--- src/rtl/phy_pkg.sv ---
// phy_pkg: symbol constants and receiver state shared by the serial link ends
package phy_pkg;
  localparam logic [7:0] COMMA = 8'hBC;
  localparam logic [7:0] IDLE = 8'h7C;
  localparam int BC_COUNT = 4;
  typedef enum logic [1:0] {SEARCH, ALIGN, LOCKED} state_e;
endpackage

--- src/rtl/serial_paralelo_rx_comma_detect.sv ---
// comma_detect: flags the byte completed by the current bit as comma or idle
module comma_detect #(
  parameter logic [7:0] COMMA = phy_pkg::COMMA,
  parameter logic [7:0] IDLE = phy_pkg::IDLE
) (
  input  logic [7:0] nxt,
  output logic       is_comma,
  output logic       is_idle
);
  assign is_comma = (nxt == COMMA);
  assign is_idle = (nxt == IDLE);
endmodule

--- src/rtl/serial_paralelo_rx.sv ---
// serial_paralelo_rx: comma-aligned serial-to-parallel byte receiver
module serial_paralelo_rx #(
  parameter logic [7:0] COMMA = phy_pkg::COMMA,
  parameter logic [7:0] IDLE = phy_pkg::IDLE,
  parameter int BC_COUNT = phy_pkg::BC_COUNT
) (
  input  logic       clk_32f,
  input  logic       reset_L,
  input  logic       data_in,
  output logic [7:0] data_out,
  output logic       valid_out,
  output logic       byte_strobe,
  output logic       active
);
  import phy_pkg::*;
  localparam logic [3:0] BC_TGT = 4'(BC_COUNT);
  state_e state_q, state_d;
  logic [7:0] sr_q, sr_d, data_q, data_d, nxt;
  logic [2:0] bit_cnt_q, bit_cnt_d;
  logic [3:0] bc_cnt_q, bc_cnt_d, bc_inc;
  logic valid_q, valid_d, strobe_q, strobe_d, active_q, active_d;
  logic is_comma, is_idle;
  assign nxt = {sr_q[6:0], data_in};
  comma_detect #(.COMMA(COMMA), .IDLE(IDLE)) u_det (
    .nxt(nxt),
    .is_comma(is_comma),
    .is_idle(is_idle)
  );
  always_comb begin
    sr_d = nxt;
    state_d = state_q;
    bit_cnt_d = (state_q == SEARCH) ? bit_cnt_q : bit_cnt_q + 3'd1;
    bc_cnt_d = bc_cnt_q;
    bc_inc = (bc_cnt_q == 4'hF) ? 4'hF : bc_cnt_q + 4'd1;
    data_d = data_q;
    valid_d = valid_q;
    strobe_d = 1'b0;
    active_d = active_q;
    case (state_q)
      SEARCH: if (is_comma) begin
        bit_cnt_d = 3'd0;
        bc_cnt_d = 4'd1;
        state_d = (BC_TGT == 4'd1) ? LOCKED : ALIGN;
        active_d = (BC_TGT == 4'd1);
      end
      ALIGN: if (bit_cnt_q == 3'd7) begin
        if (is_comma) begin
          bc_cnt_d = bc_inc;
          if (bc_inc == BC_TGT) begin
            state_d = LOCKED;
            active_d = 1'b1;
          end
        end else begin
          bc_cnt_d = 4'd0;
          state_d = SEARCH;
        end
      end
      LOCKED: if (bit_cnt_q == 3'd7) begin
        data_d = nxt;
        valid_d = !is_comma && !is_idle;
        strobe_d = 1'b1;
      end
      default: state_d = SEARCH;
    endcase
  end
  always_ff @(posedge clk_32f) begin
    if (!reset_L) begin
      state_q <= SEARCH;
      sr_q <= '0;
      bit_cnt_q <= '0;
      bc_cnt_q <= '0;
      data_q <= '0;
      valid_q <= 1'b0;
      strobe_q <= 1'b0;
      active_q <= 1'b0;
    end else begin
      state_q <= state_d;
      sr_q <= sr_d;
      bit_cnt_q <= bit_cnt_d;
      bc_cnt_q <= bc_cnt_d;
      data_q <= data_d;
      valid_q <= valid_d;
      strobe_q <= strobe_d;
      active_q <= active_d;
    end
  end
  assign data_out = data_q;
  assign valid_out = valid_q;
  assign byte_strobe = strobe_q;
  assign active = active_q;
endmodule

--- config.mk ---
export PLATFORM = ihp-sg13g2
export DESIGN_NAME = serial_paralelo_rx
export DESIGN_NICKNAME = d
export VERILOG_FILES = /design/src/rtl/phy_pkg.sv /design/src/rtl/serial_paralelo_rx_comma_detect.sv /design/src/rtl/serial_paralelo_rx.sv
export SDC_FILE = /design/constraint.sdc
export NUM_CORES = 1
export LEC_CHECK = 0
export ABC_AREA = 0
export BUFFER_PORTS_ARGS = -buffer_cell sg13g2_buf_2
export CORE_UTILIZATION = 57
export DETAILED_ROUTE_END_ITERATION = 10
export PLACE_DENSITY_LB_ADDON = 0.05
export SLEW_MARGIN = 20
export SYNTH_ARGS = -nofsm -noshare
export SYNTH_HDL_FRONTEND = slang
export SYNTH_HIERARCHICAL = 1
export SYNTH_SLANG_ARGS = --single-unit
--- constraint.sdc ---
create_clock -name clk_32f -period 1.65 [get_ports clk_32f]
set_input_delay 0.0825 -clock clk_32f [delete_from_list [all_inputs] [get_ports clk_32f]]
set_output_delay 0.0825 -clock clk_32f [all_outputs]
set_load 0.01 [all_outputs]
==> impl_metrics.yaml <==
power_and_ir_drop:
  clockPowerShare: 0.173
  peakVddDrop_mv: 4.953
  netSwitchingFraction: 0.1306
  power.density_mw_per_mm2: 411.3
  total_power_mw: 1.089
  pwr-share-seq: 0.809
  power_frac_comb: 0.018
  p_leak_nw: 77.85
  p_sw_mw: 0.1422
  cellInternalPower_mw: 0.9465
yosys:
  synth_top_area_share: 0.5846
  synth_cell_types: 27
  yosysWarnings: 4
  avgSynthCellArea_um2: 17.40
  yosysMostFrequentCell: "dfrbpq_1"
  synthCells: 130
  synth_seq_cells: 27
  syn_area_mm2: 0.002263
  yosys.area.top_type: "dfrbpq_1"
  synth_area_leaders: "dfrbpq_1, o21ai_1, nand2_1, a21oi_1, and2_1"
  ys.flop_type: "dfrbpq_1"
  yosysSeqAreaShare: 0.5846
  synth_common_cells: "dfrbpq_1, o21ai_1, nand2_1"
global_routing:
  grt_pass1_vias: 1077
  track_usage: 0.05916
  grt_pass1_wl_um: 6127
  grt-ovfl-total: 0
  grt_max_degree: 9
  antenna_found_initial: 0
final_layout:
  regArea_mm2: 0.001323
  stdcell_area_mm2: 0.002647
  nets: 183
  diodes: 0
  drive_gt1_frac: 0.1229
  area_growth_pct: 17.00
  final_cells: 179
  multi_input_area_um2: 869.1
  nFillCells: 188
clocking:
  clk_latency_ps: 200
  cts_sinks: 27
  cts_tree: "done"
  cts_root_buf: "buf_2"
  cts_resized: 0
  cts_buffer_depth: 2
  htreeDepth: 2
  cts_made_buffers: 5
  hold_buffers: 0
  path_clk_slew_ps: 70
  cts_setup_buffers: 0
timing:
  fin_skew_ps: 1.476
  worst_pin_slew_ps: 392.4
  drv_fanout: 0
  hold_viol: 0
  holdWs_ps: 49.20
  relSlewSlack: 0.8435
  slew_violations: 0
  final-setup-viol-count: 0
  max_freq_ghz: 0.7195
  fin_crit_sh: 0.8423
  rsz0062_at_grt: "false"
  fin_crit_ps: 1390
  fin_setup_tns_ps: 0
setup_path:
  cp_data_required_time_ps: 1710
  end_kind: "register"
  critPathSlowestCell: "nor4_1"
  start_kind: "register"
  slowest_delay_ps: 350
  critPathMaxFanout: 5
  path_buf_inv: 1
  crit_family: "simple AND/OR/NAND/NOR gates"
  criticalPathCategory: "reg -> reg"
  path_cells: "or2_1 -> nor4_1 -> buf_1 -> and3_1 -> o21ai_1 -> a221oi_1"
  cp.arrival_ps: 1450
detailed_routing:
  ant_nets: 0
  drc: 0
  detail_route.iter0.violations: 62
  first_pass_iters: 4
  wl_per_cell_um: 19.54
  routed_wl_um: 3497
  via_count: 1015
  via_per_inst: 5.670
place:
  hpwl_um: 2771
  gp_congestion: 0.4393
  placed_cells: 173
  port_buffers: 13
  placed_area_mm2: 0.002596
floorplanning:
  io_pins: 14
  start_util: 0.5995
  coreArea_mm2: 0.003774
  std_cell_rows: 16
  fp.dieW_um: 98.01
  dieArea_mm2: 0.009605
  taps: 0
  dieHeight_um: 98.01
flow_run:
  maxCapViolCount: 0
run_status:
  outcome: "finished, final reports clean"
worst_hold_path:
  hp-class: "in -> reg"
## cells in the final DEF (no fill, tap or decap)
| cell | Yosys | routed |
|---|---|---|
| and3_1 | 1 | 1 |
| nor2_2 | 1 | 1 |
| nand2b_1 | 7 | 7 |
| o21ai_1 | 16 | 16 |
| tiehi | 1 | 27 |
| nor2b_2 | 1 | 1 |
| inv_1 | 6 | 7 |
| a21oi_1 | 11 | 11 |
| a21o_1 | 1 | 1 |
| and3_2 | 1 | 1 |
| a21oi_2 | 1 | 1 |
| and2_1 | 9 | 9 |
| a22oi_1 | 1 | 1 |
| dfrbpq_1 | 27 | 27 |
| xor2_1 | 3 | 3 |
| nor3_1 | 2 | 2 |
| nand4_1 | 4 | 4 |
| a221oi_1 | 3 | 3 |
| or2_1 | 1 | 1 |
| nor2_1 | 6 | 6 |
| nor4_1 | 2 | 2 |
| buf_1 | 3 | 8 |
| nand2_1 | 15 | 15 |
| and4_1 | 1 | 1 |
| nand3_1 | 4 | 4 |
| buf_2 | 1 | 18 |
| nor2b_1 | 1 | 1 |
## logic make-up (layout without fill, tap and decap cells)
kind of cell    Yosys count  count (layout)  share of synthesized area
compound gates           33              33                     0.1443
flops                    27              27                     0.5846
other cells               1              27                   0.003208
buf+inv                  10              33                    0.02807
simple gates             56              56                     0.2205
xor+xnor                  3               3                    0.01925
## layout make-up
cell class              count  share of cell area
flip-flops and latches     27              0.4997
repair buffers             21             0.06648
clock buffers               5             0.01714
inverters                   6             0.01234
clock inverters             1            0.002056
multi-input cells          92              0.3283
tie cells                  27             0.07402
## worst register-to-register path, stage by stage, from the launching register on
cell and delay, ps:
dfrbpq_1 210, or2_1 120, nor4_1 350, buf_1 180, and3_1 150, o21ai_1 80, a221oi_1 170
## registers in the layout, indices dropped and copies added (netlist names)
signal	flops
valid_out	1
data_out	8
bit_cnt_q	3
sr_q	7
byte_strobe	1
active	1
bc_cnt_q	4
state_q	2
## worst paths after layout
check | cells after the start | startpoint | slack (ps) | end
worst min register to register | 2 | active | 300 | active
worst min-delay path | 2 | data_in | 50 | sr_q[0]
worst max-delay path | 6 | sr_q[0] | 260 | bc_cnt_q[1]
worst max register to register | 6 | sr_q[0] | 260 | bc_cnt_q[1]
## per-stage QoR
stage,utilization,setup WS (ps)
detailed placement,0.6880,291.8
finish,0.7014,260.2
CTS,0.7014,263.3
global route,0.7014,102.9
floorplan,-,419.4
global placement,0.6880,341.0
## power groups by stage
| stage | clock (mW) | sequential [mW] | combinational, mW |
|---|---|---|---|
| after CTS | 0.199 | 0.880 | 0.0184 |
| final | 0.188 | 0.881 | 0.0193 |
| after global routing | 0.224 | 0.877 | 0.0225 |
| after floorplan | 0 | 0.899 | 0.0133 |
| after detailed placement | 0 | 0.900 | 0.0183 |
| after global placement | 0 | 0.899 | 0.0181 |
## metal layers
layer	routed length, µm	vias up	global-route usage
Metal1	-	538	-
Metal2	1846	466	0.1488
Metal3	1625	11	0.09478
Metal4	25	0	0
Metal5	0	-	0
No activity file was read; power rests on OpenSTA's default activity.
